<file path="config.mk">
export PLATFORM = ihp-sg13g2
export DESIGN_NAME = pll_reconfig_seq
export DESIGN_NICKNAME = d
export VERILOG_FILES = /design/src/rtl/pll_seq_pkg.sv /design/src/rtl/pll_lock_filter.sv /design/src/rtl/pll_reconfig_seq.sv
export SDC_FILE = /design/constraint.sdc
export NUM_CORES = 1
export LEC_CHECK = 0
export BUFFER_PORTS_ARGS = -buffer_cell sg13g2_buf_4
export CAP_MARGIN = 20
export CELL_PAD_IN_SITES_DETAIL_PLACEMENT = 0
export CELL_PAD_IN_SITES_GLOBAL_PLACEMENT = 2
export CORE_ASPECT_RATIO = 0.75
export CORE_UTILIZATION = 38
export CTS_CLUSTER_DIAMETER = 120
export CTS_CLUSTER_SIZE = 6
export DETAILED_ROUTE_END_ITERATION = 8
export PLACE_DENSITY_LB_ADDON = 0.1
export SYNTH_ARGS = -nofsm -noshare
export SYNTH_HDL_FRONTEND = slang
export SYNTH_HIERARCHICAL = 1
export SYNTH_SLANG_ARGS = --single-unit
</file>
<file path="constraint.sdc">
create_clock -name clk -period 1.55 [get_ports clk]
set_input_delay 0.31 -clock clk [delete_from_list [all_inputs] [get_ports clk]]
set_output_delay 0.31 -clock clk [all_outputs]
set_load 0.01 [all_outputs]
</file>
<file path="src/rtl/pll_seq_pkg.sv">
// Shared types and helpers for the PLL reconfiguration sequencer.
//   pll_state_t : sequencer FSM states
//   sel_code_t  : 6-bit PLL divider select code (IDSEL/FBDSEL/ODSEL)
//   cnt_w()     : width of a counter that must hold values 0..limit
//   LOSS_CNT_W  : width of the saturating lock-loss counter
package pll_seq_pkg;

    typedef enum logic [2:0] {
        ST_HOLD,
        ST_WAIT_LOCK,
        ST_STABLE,
        ST_RELEASE,
        ST_RUN,
        ST_FAIL
    } pll_state_t;

    typedef logic [5:0] sel_code_t;

    localparam int unsigned LOSS_CNT_W = 8;

    function automatic int unsigned cnt_w(input int unsigned limit);
        return (limit < 1) ? 1 : $clog2(limit + 1);
    endfunction

endpackage

</file>
<file path="src/rtl/pll_lock_filter.sv">
// Lock qualifier: 2-FF synchroniser on the asynchronous PLL lock plus a
// counter of consecutive synchronised-high cycles.
//   clk, rst_n  : clock, asynchronous active-low reset
//   lock_async  : raw PLL lock (asynchronous to clk)
//   clear       : forces the consecutive-high count to zero
//   lock_s      : synchronised lock
//   stable_done : high on the STABLE_CYC-th consecutive lock_s=1 cycle
module pll_lock_filter
    import pll_seq_pkg::*;
#(
    parameter int unsigned STABLE_CYC = 1024
) (
    input  logic clk,
    input  logic rst_n,
    input  logic lock_async,
    input  logic clear,
    output logic lock_s,
    output logic stable_done
);

    localparam int unsigned W = cnt_w(STABLE_CYC);
    localparam logic [W-1:0] LAST = W'(STABLE_CYC - 1);

    logic         lock_meta;
    logic [W-1:0] run_cnt;

    always_ff @(posedge clk or negedge rst_n) begin
        if (!rst_n) begin
            lock_meta <= 1'b0;
            lock_s    <= 1'b0;
        end else begin
            lock_meta <= lock_async;
            lock_s    <= lock_meta;
        end
    end

    // run_cnt holds the number of earlier consecutive high cycles, so the
    // current cycle completes the run when run_cnt == STABLE_CYC-1.
    always_ff @(posedge clk or negedge rst_n) begin
        if (!rst_n) begin
            run_cnt <= '0;
        end else if (clear || !lock_s) begin
            run_cnt <= '0;
        end else if (run_cnt != LAST) begin
            run_cnt <= run_cnt + W'(1);
        end
    end

    assign stable_done = lock_s && (run_cnt == LAST);

endmodule

</file>
<file path="src/rtl/pll_reconfig_seq.sv">
// PLL control sequencer on the free-running reference clock.
// Holds the PLL in reset, waits for a qualified lock (with timeout and
// retries), releases downstream resets in staggered order, supervises lock
// in RUN, and accepts runtime divider reconfiguration via valid/ready.
//   clk, rst_n                  : sole clock, asynchronous active-low reset
//   cfg_valid/cfg_ready         : reconfiguration handshake
//   cfg_idsel/fbdsel/odsel      : requested divider codes
//   pll_lock                    : raw PLL lock input
//   pll_reset                   : PLL reset, active high
//   pll_idsel/fbdsel/odsel      : registered divider codes to the PLL
//   rst_out_n                   : downstream active-low resets
//   locked, busy, err_timeout   : status
//   retry_cnt                   : failed attempts in the current sequence
//   lock_loss_cnt               : saturating count of lock losses in RUN
module pll_reconfig_seq
    import pll_seq_pkg::*;
#(
    parameter int unsigned NUM_RST          = 4,
    parameter int unsigned RST_HOLD_CYC     = 16,
    parameter int unsigned LOCK_STABLE_CYC  = 1024,
    parameter int unsigned LOCK_TIMEOUT_CYC = 65536,
    parameter int unsigned MAX_RETRY        = 3,
    parameter int unsigned STAGGER_CYC      = 16,
    parameter sel_code_t   DEF_IDSEL        = 6'd0,
    parameter sel_code_t   DEF_FBDSEL       = 6'd0,
    parameter sel_code_t   DEF_ODSEL        = 6'd0
) (
    input  logic                          clk,
    input  logic                          rst_n,
    input  logic                          cfg_valid,
    output logic                          cfg_ready,
    input  logic [5:0]                    cfg_idsel,
    input  logic [5:0]                    cfg_fbdsel,
    input  logic [5:0]                    cfg_odsel,
    input  logic                          pll_lock,
    output logic                          pll_reset,
    output logic [5:0]                    pll_idsel,
    output logic [5:0]                    pll_fbdsel,
    output logic [5:0]                    pll_odsel,
    output logic [NUM_RST-1:0]            rst_out_n,
    output logic                          locked,
    output logic                          busy,
    output logic                          err_timeout,
    output logic [cnt_w(MAX_RETRY)-1:0]   retry_cnt,
    output logic [LOSS_CNT_W-1:0]         lock_loss_cnt
);

    localparam int unsigned REL_LAST = (NUM_RST - 1) * STAGGER_CYC;
    localparam int unsigned MAX_A    = (RST_HOLD_CYC > LOCK_TIMEOUT_CYC) ? RST_HOLD_CYC : LOCK_TIMEOUT_CYC;
    localparam int unsigned CNT_MAX  = (MAX_A > REL_LAST) ? MAX_A : REL_LAST;
    localparam int unsigned CW       = cnt_w(CNT_MAX);
    localparam int unsigned RW       = cnt_w(MAX_RETRY);

    pll_state_t              state_q, state_d;
    logic [CW-1:0]           cnt_q, cnt_d;
    logic [RW-1:0]           retry_d;
    logic                    err_d;
    logic [LOSS_CNT_W-1:0]   loss_d;
    sel_code_t               idsel_d, fbdsel_d, odsel_d;
    logic                    lock_s, stable_done, filt_clear, hs;

    pll_lock_filter #(
        .STABLE_CYC (LOCK_STABLE_CYC)
    ) u_lock_filter (
        .clk         (clk),
        .rst_n       (rst_n),
        .lock_async  (pll_lock),
        .clear       (filt_clear),
        .lock_s      (lock_s),
        .stable_done (stable_done)
    );

    always_ff @(posedge clk or negedge rst_n) begin
        if (!rst_n) begin
            state_q       <= ST_HOLD;
            cnt_q         <= '0;
            retry_cnt     <= '0;
            err_timeout   <= 1'b0;
            lock_loss_cnt <= '0;
            pll_idsel     <= DEF_IDSEL;
            pll_fbdsel    <= DEF_FBDSEL;
            pll_odsel     <= DEF_ODSEL;
        end else begin
            state_q       <= state_d;
            cnt_q         <= cnt_d;
            retry_cnt     <= retry_d;
            err_timeout   <= err_d;
            lock_loss_cnt <= loss_d;
            pll_idsel     <= idsel_d;
            pll_fbdsel    <= fbdsel_d;
            pll_odsel     <= odsel_d;
        end
    end

    assign cfg_ready = (state_q == ST_RUN) || (state_q == ST_FAIL);
    assign hs        = cfg_valid && cfg_ready;

    always_comb begin
        state_d    = state_q;
        cnt_d      = cnt_q + CW'(1);
        retry_d    = retry_cnt;
        err_d      = err_timeout;
        loss_d     = lock_loss_cnt;
        idsel_d    = pll_idsel;
        fbdsel_d   = pll_fbdsel;
        odsel_d    = pll_odsel;
        filt_clear = 1'b1;
        case (state_q)
            ST_HOLD: begin
                if (cnt_q == CW'(RST_HOLD_CYC - 1)) begin
                    state_d = ST_WAIT_LOCK;
                    cnt_d   = '0;
                end
            end
            // cnt_q is the shared lock-window timer here. A completed
            // stable run wins over the timeout; the timeout wins over a
            // fresh lock, so every attempt ends on a fixed window cycle.
            ST_WAIT_LOCK, ST_STABLE: begin
                filt_clear = 1'b0;
                if ((state_q == ST_STABLE) && stable_done) begin
                    state_d = ST_RELEASE;
                    cnt_d   = '0;
                end else if (cnt_q == CW'(LOCK_TIMEOUT_CYC - 1)) begin
                    cnt_d = '0;
                    if (retry_cnt < RW'(MAX_RETRY)) begin
                        retry_d = retry_cnt + RW'(1);
                        state_d = ST_HOLD;
                    end else begin
                        err_d   = 1'b1;
                        state_d = ST_FAIL;
                    end
                end else begin
                    state_d = lock_s ? ST_STABLE : ST_WAIT_LOCK;
                end
            end
            ST_RELEASE: begin
                if (!lock_s) begin
                    state_d = ST_HOLD;
                    cnt_d   = '0;
                end else if (cnt_q == CW'(REL_LAST)) begin
                    state_d = ST_RUN;
                    cnt_d   = '0;
                end
            end
            ST_RUN: begin
                cnt_d = '0;
                if (!lock_s) begin
                    if (lock_loss_cnt != '1) loss_d = lock_loss_cnt + LOSS_CNT_W'(1);
                    retry_d = '0;
                    state_d = ST_HOLD;
                end
            end
            ST_FAIL: begin
                cnt_d = '0;
            end
            default: begin
                state_d = ST_HOLD;
                cnt_d   = '0;
            end
        endcase
        // A handshake overrides a simultaneous lock loss; both lead to the
        // same single HOLD entry, and the loss is still counted above.
        if (hs) begin
            idsel_d  = cfg_idsel;
            fbdsel_d = cfg_fbdsel;
            odsel_d  = cfg_odsel;
            err_d    = 1'b0;
            retry_d  = '0;
            state_d  = ST_HOLD;
            cnt_d    = '0;
        end
    end

    assign pll_reset = (state_q == ST_HOLD) || (state_q == ST_FAIL);
    assign busy      = !cfg_ready;
    assign locked    = (state_q == ST_RUN) && lock_s;

    // Gated with lock_s so a lock drop pulls every reset low in that cycle.
    always_comb begin
        rst_out_n = '0;
        for (int unsigned i = 0; i < NUM_RST; i++) begin
            if (state_q == ST_RELEASE)
                rst_out_n[i] = lock_s && (cnt_q >= CW'(i * STAGGER_CYC));
            else if (state_q == ST_RUN)
                rst_out_n[i] = lock_s;
        end
    end

endmodule

</file>
Word-level counts from Yosys, hierarchy flattened
Cells that the tools add are included.

operators by class
  add/sub/neg operators = 4
  $mul = 0
  divide/modulo/power cells = 0
  $lt $le $gt $ge = 4
  eq/ne operators = 20
  shift operators = 0
  mux-type cells = 36
  bitwise gates (word level) = 1
  reductions and logical operators = 22

operator list
  operator                                                                               count
  17-bit two-way mux                                                                     6
  17-bit case mux with 3 select lines                                                    1
  17-bit by 6-bit greater-or-equal comparator with 1-bit output (second input constant)  2
  3-bit two-way mux                                                                      8
  11-bit two-way mux                                                                     2
  17-bit by 1-bit adder with 17-bit output (second input constant)                       1
  17-bit by 16-bit == test with 1-bit output (second input constant)                     1
  17-bit by 4-bit == test with 1-bit output (second input constant)                      1
  17-bit by 6-bit == test with 1-bit output (second input constant)                      1
  17-bit by 5-bit greater-or-equal comparator with 1-bit output (second input constant)  1
  3-bit inequality test (second input constant)                                          5
  3-bit case mux with 5 select lines                                                     1
  2-bit two-way mux                                                                      6
  11-bit by 1-bit adder with 11-bit output (second input constant)                       1
  11-bit by 10-bit == test with 1-bit output (second input constant)                     1
  1-bit two-way mux                                                                      11
  11-bit by 10-bit inequality test with 1-bit output (second input constant)             1
  8-bit by 1-bit adder with 8-bit output (second input constant)                         1
  8-bit inequality test (second input constant)                                          1
  4-bit AND reduction                                                                    2
  1-bit logical AND                                                                      7
  3-bit by 2-bit == test with 1-bit output (second input constant)                       2
  3-bit == test (second input constant)                                                  2
  2-bit inequality test (second input constant)                                          3
  14 further kinds                                                                       19

word-level totals
  register bits after elaboration = 62
  latch bits = 0
  memory bits (writable) = 0
  ROM bits = 0
  bits of input ports = 22
  output and inout bits = 37
  logic and storage cells = 98
  memories = 0

Logic depth before layout (Yosys ltp)
Gate-level depths: netlist of the first run.

  depth after elaboration = 6
  mapped depth = 8
  mapped depth without buffers = 8

Cells and area by module
The synthesis of the first run kept the hierarchy.

by module, submodules not included
  module            instances  cells each  area each (um^2)  seq. area each (um^2)
  pll_reconfig_seq  1          238         4401.6            2400.5
  pll_lock_filter   1          53          1056.0            636.9

Worst setup path before layout of the first run
No wires, ideal clock.

  path type = register to register
  start point = register u_lock_filter.run_cnt[0]
  end point = register cnt_q[10]
  setup time = 0.124 ns
  data arrival time = 1.219 ns
  data required time = 1.426 ns
  setup slack = 0.207 ns
  cell stages (with the launch flop) = 8
  path buffers = 1
  period minus slack after synthesis = 1.343 ns
  cell sequence = dfrbpq_1 nand4_1 or4_1 inv_1 o21ai_1 o21ai_1 buf_1 nor2_1

between the ends
  word-level cells in the longest chain between the ends = 6

RTL lines
  element                                     RTL line                 source
  start: declaration                          pll_lock_filter.sv:25    logic [W-1:0] run_cnt;
  start signal: assignment                    pll_lock_filter.sv:45    run_cnt <= run_cnt + W'(1);
  11-bit by 10-bit == test with 1-bit output  pll_lock_filter.sv:49    assign stable_done = lock_s && (run_cnt == LAST);
  1-bit logical AND                           pll_lock_filter.sv:49
  net stable_done                             pll_reconfig_seq.sv:60   logic lock_s, stable_done, filt_clear, hs;
  1-bit logical AND                           pll_reconfig_seq.sv:120  if ((state_q == ST_STABLE) && stable_done) begin
  17-bit two-way mux                          pll_reconfig_seq.sv:120
  17-bit case mux with 3 select lines         pll_reconfig_seq.sv:108  case (state_q)
  17-bit two-way mux                          pll_reconfig_seq.sv:163  if (hs) begin
  net cnt_d[10]                               pll_reconfig_seq.sv:55   logic [CW-1:0] cnt_q, cnt_d;
  end signal: assignment                      pll_reconfig_seq.sv:85   cnt_q <= cnt_d;
  end: declaration                            pll_reconfig_seq.sv:55

The timed path passes the listed nets, and every way through them passes these cells.
A chain may end at the register's enable or synchronous reset.

Worst setup path after layout of the first run
  start point = register cnt_q[16]
  end point = output port rst_out_n[1]

between the ends
  word-level cells in the longest chain between the ends = 3

RTL lines
  element                                                        RTL line                 source
  17-bit by 5-bit greater-or-equal comparator with 1-bit output  pll_reconfig_seq.sv:183  rst_out_n[i] = lock_s && (cnt_q >= CW'(i * STAGGER_CYC));
  1-bit logical AND                                              pll_reconfig_seq.sv:183
  1-bit two-way mux                                              pll_reconfig_seq.sv:182  if (state_q == ST_RELEASE)
  end: declaration                                               pll_reconfig_seq.sv:40   output logic [NUM_RST-1:0] rst_out_n,

No other way between the ends.

==> results.md, run 1 <==
* Outcome: complete, but fails checks
* Failing checks: fanout limit
* Worst slack, placed at 0.0173 ns
* Slew headroom at 87.9%
* Syn Nets at 313
* Skew final at 0.00506 ns
* Tap cells at 0
* I/O pin count at 59
* Tmin final at 1.48 ns
* Initial core utilization at 38.8%
* Multi-input combinational cell area at 0.00227 mm^2
* Drt initial violations at 98
* Clock Path Buffers at 2
* Post-Place Cells at 365
* Hold Buf Count CTS at 0
* ANT cells at 0
* CTS tree: built
* Post-Syn Instances at 291
* Buffers & Inverters on Critical Path at 1
* Drt first pass iters at 5
* H-tree levels at 4
* Reg clk slew, reported paths at 0.03 ns
* Leakage power at 0.485 uW
* Core Footprint at 0.0141 mm^2
* Fmax at 677 MHz
* Antenna viol nets, final at 0
* Worst Hold Launch: pll_lock
* DR WL Metal4 at 64 um
* # setup viols final at 0
* Final WL at 10.1 mm
* CP arrival at 1.17 ns
* Top Family by Delay on Critical Path: simple AND/OR/NAND/NOR gates
* Worst-Skew Late Latency at 0.33 ns
* Slowest CP cell: dfrbpq_1
* Std cell rows at 27
* GRT Util Overall at 5.93%
* Fin. Hold Viols at 0
* Final hold slack at 0.0751 ns
* Commonest non-fill, non-tap cells in the layout: buf_4 (62), dfrbpq_1 (57), nor2_1 (30)
* Area contributors post-synth: dfrbpq_1 (56%), mux2_1 (6.3%), xor2_1 (4.3%), nor2_1 (4.0%), xnor2_1 (3.2%)
* Synth Warn # at 4
* Synth top area share at 55.7%
* Max Cap Viol at 0
* Setup WS post-layout at 0.0720 ns
* Vert. Die Dim at 139 um
* Area leader, netlist: dfrbpq_1
* Count of different cell masters after synthesis at 29
* Synthesized area per cell at 18.8 um^2
* Cell Pwr Density at 775 mW/mm^2
* Vias per cell at 5.97
* Number of global-route vias before repair at 2,559
* Placed inst area at 0.00639 mm^2
* Fin cells at 394
* Sequential standard cell area at 0.00305 mm^2
* Final worst-path cycle share at 95.4%
* Startpoint types: flop
* Final Max Slew Viols at 0
* Die area at 0.0241 mm^2
* Worst Tran Pin Value at 0.302 ns
* Synth Cell Area at 0.00546 mm^2
* Max-fanout violation count at 1
* CTS root buffer: buf_4
* Synth Register Bits at 62
* Sequential area share after synthesis at 55.7%
* Max FO, Critical Path at 3
* I/O Buffers at 58
* Placer's final routability congestion estimate at 0.536
* Residual DRC count at 0
* Overflow after GRT at 0
* R2R depth at 10
* Critical Path Sink Type: primary output
* Metal3 WL at 4.98 mm
* Layout Utilization at 49.2%
* Antenna violations before repair at 0
* Reg2reg start: u_lock_filter/run_cnt[1]
* Peak supply drop at 15.2 mV
* DP Wirelength at 7.72 mm
* Setup CP Type: reg2out
* Reg2Reg Setup Slack at 0.14 ns
* CP cell instances: nor4_2 > and4_1 > nor2b_2 > a21oi_1 > buf_4
* Number of fill cells in the layout at 846
* Worst Path Required at 1.24 ns
* HP Class: in2reg
* CTS buffer count at 17
* Reg2reg end: cnt_q[4]
* Die Wd at 173 um
* Sink Count at 62
* Post-DR wirelength/cell at 25.6 um
* Most common cell after layout, fill and taps aside: buf_4
* First-pass GRT wire length at 16.1 mm
* Vias at 2,351
* Largest net degree at the start of global routing at 17
* Hold path depth at 1
* Metal2 wire length at 5.06 mm
* Worst Hold Endpoint: u_lock_filter/lock_meta
* Fin nets at 416
* Final Instance Area at 0.00692 mm^2
* Synthesis-to-layout area growth at 26.9%
* Max stage delay on crit path at 0.20 ns
* Layout cell share with drive strength beyond 1 at 25.4%
## where the power goes
part / internal, uW / switching (uW)
registers: 2690 / 196
logic: 665 / 576
clock network: 779 / 452
total: 4140 / 1220
## per-layer routing
metal / part of all wire, % / GRT usage [%]
Metal5: 0 / 0
Metal4: 0.63 / 0
Metal3: 49 / 10.5
Metal2: 50 / 13.5
## kinds of logic after synthesis
family / count (synthesis) / share of synthesized area, %
DFF: 62 / 55.7
muxes: 19 / 6.32
xor gates and xnor gates: 28 / 7.45
AOI/OAI and AO/OA: 38 / 6.71
and+or+nand+nor: 123 / 20.5
buffers and inverters: 21 / 3.36
## stage by stage
stage	power, uW	setup TNS, ns
3_3_place_gp	4110	0
5_1_grt	5640	-0.0241
3_5_place_dp	4100	0
6_report	5360	0
4_1_cts	5380	0
2_1_floorplan	3490	0
## worst max path at each step
stage / startpoint / cells past startpoint / endpoint / slack [ns]
global placement: u_lock_filter/run_cnt[2] / 7 / cnt_q[9] / 0.07
detailed placement: u_lock_filter/run_cnt[2] / 7 / cnt_q[11] / 0.02
global route: cnt_q[16] / 5 / rst_out_n[1] / -0.02
floorplan: u_lock_filter/run_cnt[0] / 7 / cnt_q[10] / 0.21
CTS: cnt_q[11] / 5 / rst_out_n[1] / 0.002
finish: cnt_q[16] / 5 / rst_out_n[1] / 0.07
## cell usage after synthesis
library cell	n
nor2_1	30
xor2_1	16
buf_2	3
a21oi_1	12
or2_1	2
and4_2	2
nand4_1	10
inv_1	13
o21ai_1	18
and4_1	5
nand2b_1	2
xnor2_1	12
nand3_1	16
nand2_1	20
or4_1	1
a22oi_1	4
nand2b_2	1
or3_1	1
and2_1	12
dfrbpq_1	62
buf_1	1
nor4_1	5
nor2b_1	4
and3_1	3
buf_8	3
inv_2	1
nor3_1	9
a21o_1	4
mux2_1	19
## area by class of cell
type                            instances  share of cell area (%)
Inverter                               14                    1.28
Clock buffer                           17                    5.66
Multi-Input combinational cell        208                    32.8
Sequential cell                        62                    44.0
Timing Repair Buffer                   91                    16.1
Clock inverter                          2                   0.157
## registers in the layout, indices dropped and copies added (netlist names)
name and count:
u_lock_filter/run_cnt 11, lock_loss_cnt 8, pll_fbdsel 6, state_q 3, u_lock_filter/lock_s 1, pll_idsel 6
pll_odsel 6, retry_cnt 2, err_timeout 1, u_lock_filter/lock_meta 1, cnt_q 17
## timing repair
action,CTS,global route
endpoints found under the setup margin,4,8
gates cloned,0,0
pin swaps,2,5
setup buffers,3,7
resized for setup,6,10
Power figures use the tool's default switching activity.
==> run 2, diff against run 1 <==
ABC_CLOCK_PERIOD_IN_PS = 1550   (was default)
PLACE_DENSITY = 0.79   (was default)
PLACE_DENSITY_LB_ADDON = default   (was 0.1)
SLEW_MARGIN = 20   (was default)
==> run 2 against run 1 <==
Against the previous run:
- the flow still finishes with violations (fanout limit)
- maximum frequency rose by 0.80%
- combinational power barely moved
- power fell by 0.30%
- clock-buffer cell count did not move
- utilization rose by 0.26 points
- critical path depth did not move
- design area rose by 0.52%
==> results.md, run 2 (same netlist as run 1, synthesis figures left out) <==
* Initial core utilization at 38.8% (unchanged)
* Clock share of power at 22.9% (was 23.0%)
* Worst Hold Launch: pll_lock (unchanged)
* Cell Pwr Density at 768 mW/mm^2 (was 775 mW/mm^2)
* Final hold slack at 0.0685 ns (was 0.0751 ns)
* Largest register FFs at 17 (unchanged)
* ANT cells at 0 (unchanged)
* CP cell instances: nor4_2 > and4_1 > nor2b_2 > a21oi_2 > buf_4 (was nor4_2 > and4_1 > nor2b_2 > a21oi_1 > buf_4)
* Antenna violations before repair at 0 (unchanged)
* CP arrival at 1.16 ns (was 1.17 ns)
* Worst-Skew Late Latency at 0.33 ns (about the same)
* Largest net degree at the start of global routing at 17 (unchanged)
* Commonest non-fill, non-tap cells in the layout: buf_4 (60), dfrbpq_1 (56), nor2_1 (29), buf_1 (29) (was buf_4 (62), dfrbpq_1 (57), nor2_1 (30))
* Setup CP Type: reg2out (unchanged)
* Worst Path Required at 1.24 ns (about the same)
* Multi-input combinational cell area at 0.00230 mm^2 (was 0.00227 mm^2)
* R2R depth at 8 (was 10)
* Top Family by Delay on Critical Path: simple AND/OR/NAND/NOR gates (unchanged)
* Clock Path Buffers at 2 (unchanged)
* Buffers & Inverters on Critical Path at 1 (unchanged)
* Layout cell share with drive strength beyond 1 at 26.1% (was 25.4%)
* H-tree levels at 4 (unchanged)
* Failing checks: fanout limit (unchanged)
* Antenna viol nets, final at 0 (unchanged)
* Outcome: complete, but fails checks (unchanged)
* Max FO, Critical Path at 3 (unchanged)
* Worst slack, placed at 0.0892 ns (was 0.0173 ns)
* CTS buffer count at 17 (unchanged)
* Setup TNS at 0 ns (unchanged)
* Vias per cell at 5.77 (was 5.97)
* Sequential standard cell area at 0.00305 mm^2 (about the same)
* Reg2reg end: cnt_q[14] (was cnt_q[4])
* Core Footprint at 0.0141 mm^2 (unchanged)
* Number of fill cells in the layout at 819 (was 846)
* RSZ-0062 raised after global routing: true
* Crit. Startpoint: cnt_q[16] (unchanged)
* Slew headroom at 88.5% (was 87.9%)
* Fin. Hold Viols at 0 (unchanged)
* Reg2Reg Setup Slack at 0.15 ns (was 0.14 ns)
* Residual DRC count at 0 (unchanged)
* Tap cells at 0 (unchanged)
* Die Wd at 173 um (unchanged)
* Final worst-path cycle share at 94.6% (was 95.4%)
* Skew final at 0.00486 ns (was 0.00506 ns)
* Synthesis-to-layout area growth at 27.5% (was 26.9%)
* Sw frac at 22.7% (was 22.8%)
* Placer's final routability congestion estimate at 0.538 (was 0.536)
* CTS tree: built (unchanged)
* Reg clk slew, reported paths at 0.03 ns (about the same)
* Largest registers: cnt_q (17), u_lock_filter/run_cnt (11), lock_loss_cnt (8) (unchanged)
* Worst Hold Endpoint: u_lock_filter/lock_meta (unchanged)
* Most flops, register: cnt_q (unchanged)
* Post-DR wirelength/cell at 24.6 um (was 25.6 um)
* Drt first pass iters at 4 (was 5)
* I/O pin count at 59 (unchanged)
* Most common cell after layout, fill and taps aside: buf_4 (unchanged)
* Final Max Slew Viols at 0 (unchanged)
* Fin nets at 420 (was 416)
* Sink Count at 62 (unchanged)
* Setup WS post-layout at 0.0837 ns (was 0.0720 ns)
* Number of global-route vias before repair at 2,497 (was 2,559)
* Slowest CP cell: and4_1 (was dfrbpq_1)
* Final WL at 9.81 mm (was 10.1 mm)
* Tmin final at 1.47 ns (was 1.48 ns)
* Vert. Die Dim at 139 um (unchanged)
* Switch Pwr at 1210 uW (was 1220 uW)
* Hold path depth at 1 (unchanged)
* Cell Int Power at 4130 uW (was 4140 uW)
* CTS root buffer: buf_4 (unchanged)
* HP Class: in2reg (unchanged)
* Max Cap Viol at 0 (unchanged)
* Critical Path Sink Type: primary output (unchanged)
* Die area at 0.0241 mm^2 (unchanged)
* First-pass GRT wire length at 15.8 mm (was 16.1 mm)
* Logic pwr share at 22.8% (was 23.2%)
* Worst Tran Pin Value at 0.287 ns (was 0.302 ns)
* Startpoint types: flop (unchanged)
* # setup viols final at 0 (unchanged)
* Std cell rows at 27 (unchanged)
* Overflow after GRT at 0 (unchanged)
* Peak supply drop at 6.41 mV (was 15.2 mV)
* GRT Util Overall at 5.89% (was 5.93%)
* Reg2reg start: u_lock_filter/run_cnt[0] (was u_lock_filter/run_cnt[1])
* DP Wirelength at 7.66 mm (was 7.72 mm)
* Vias at 2,295 (was 2,351)
* Fmax at 682 MHz (was 677 MHz)
* Max stage delay on crit path at 0.21 ns (was 0.20 ns)
* Max-fanout violation count at 1 (unchanged)
* Seq pwr share at 54.3% (was 53.9%)
* Leakage power at 0.487 uW (was 0.485 uW)
* I/O Buffers at 58 (unchanged)
* Drt initial violations at 79 (was 98)
run 2: metrics by stage:
| step | utilization (%) | total power (uW) | std cells | cell area (um^2) |
|---|---|---|---|---|
| detailed placement | 45.5 | 4090 | 369 | 6400 |
| finish | 49.5 | 5350 | 398 | 6960 |
| CTS | 48.8 | 5340 | 391 | 6850 |
| floorplan | - | 3490 | 291 | 5460 |
| global placement | 45.5 | 4090 | 369 | 6400 |
| global route | 49.5 | 5620 | 398 | 6960 |
run 2: power by group through the flow:
stage	sequential (uW)	clock, uW	combinational [uW]
final	2900	1220	1220
after global routing	2950	1320	1350
after CTS	2900	1240	1190
after detailed placement	2930	0	1160
after global placement	2920	0	1170
after floorplan	2910	0	580
run 2: final cells by class:
class / instances / share of cell area [%]
clock buffer: 17 / 5.63
clock inverter: 2 / 0.156
inverter: 14 / 1.15
multi-input combinational: 208 / 33.0
sequential: 62 / 43.8
timing repair buffer: 95 / 16.2
run 2: timing repair:
item                                   4_1_cts  5_1_grt
setup buffers                                3        7
resized for setup                            5       13
pin swaps                                    2        6
hold buffers                                 0        0
endpoints found under the hold margin        0        0
setup endpoints to repair                    3       27
cloned                                       0        0
run 2: how the worst max path moves through the flow:
| stage | end | slack, ns | cells past startpoint |
|---|---|---|---|
| after global placement | state_q[2] | 0.14 | 8 |
| after global routing | rst_out_n[1] | -0.02 | 5 |
| after floorplan | cnt_q[10] | 0.21 | 7 |
| final | rst_out_n[1] | 0.08 | 5 |
| after detailed placement | cnt_q[14] | 0.09 | 7 |
| after CTS | rst_out_n[1] | 0.006 | 5 |
run 2: layer usage:
metal   global-route usage (%)  part of all wire [%]  wire, um  vias up
Metal5                       0                     0         0        -
Metal4                       0                  0.78        77        0
Metal3                    10.3                    49      4800       10
Metal2                    13.6                    50      4930     1005
Metal1                       -                     -         -     1280
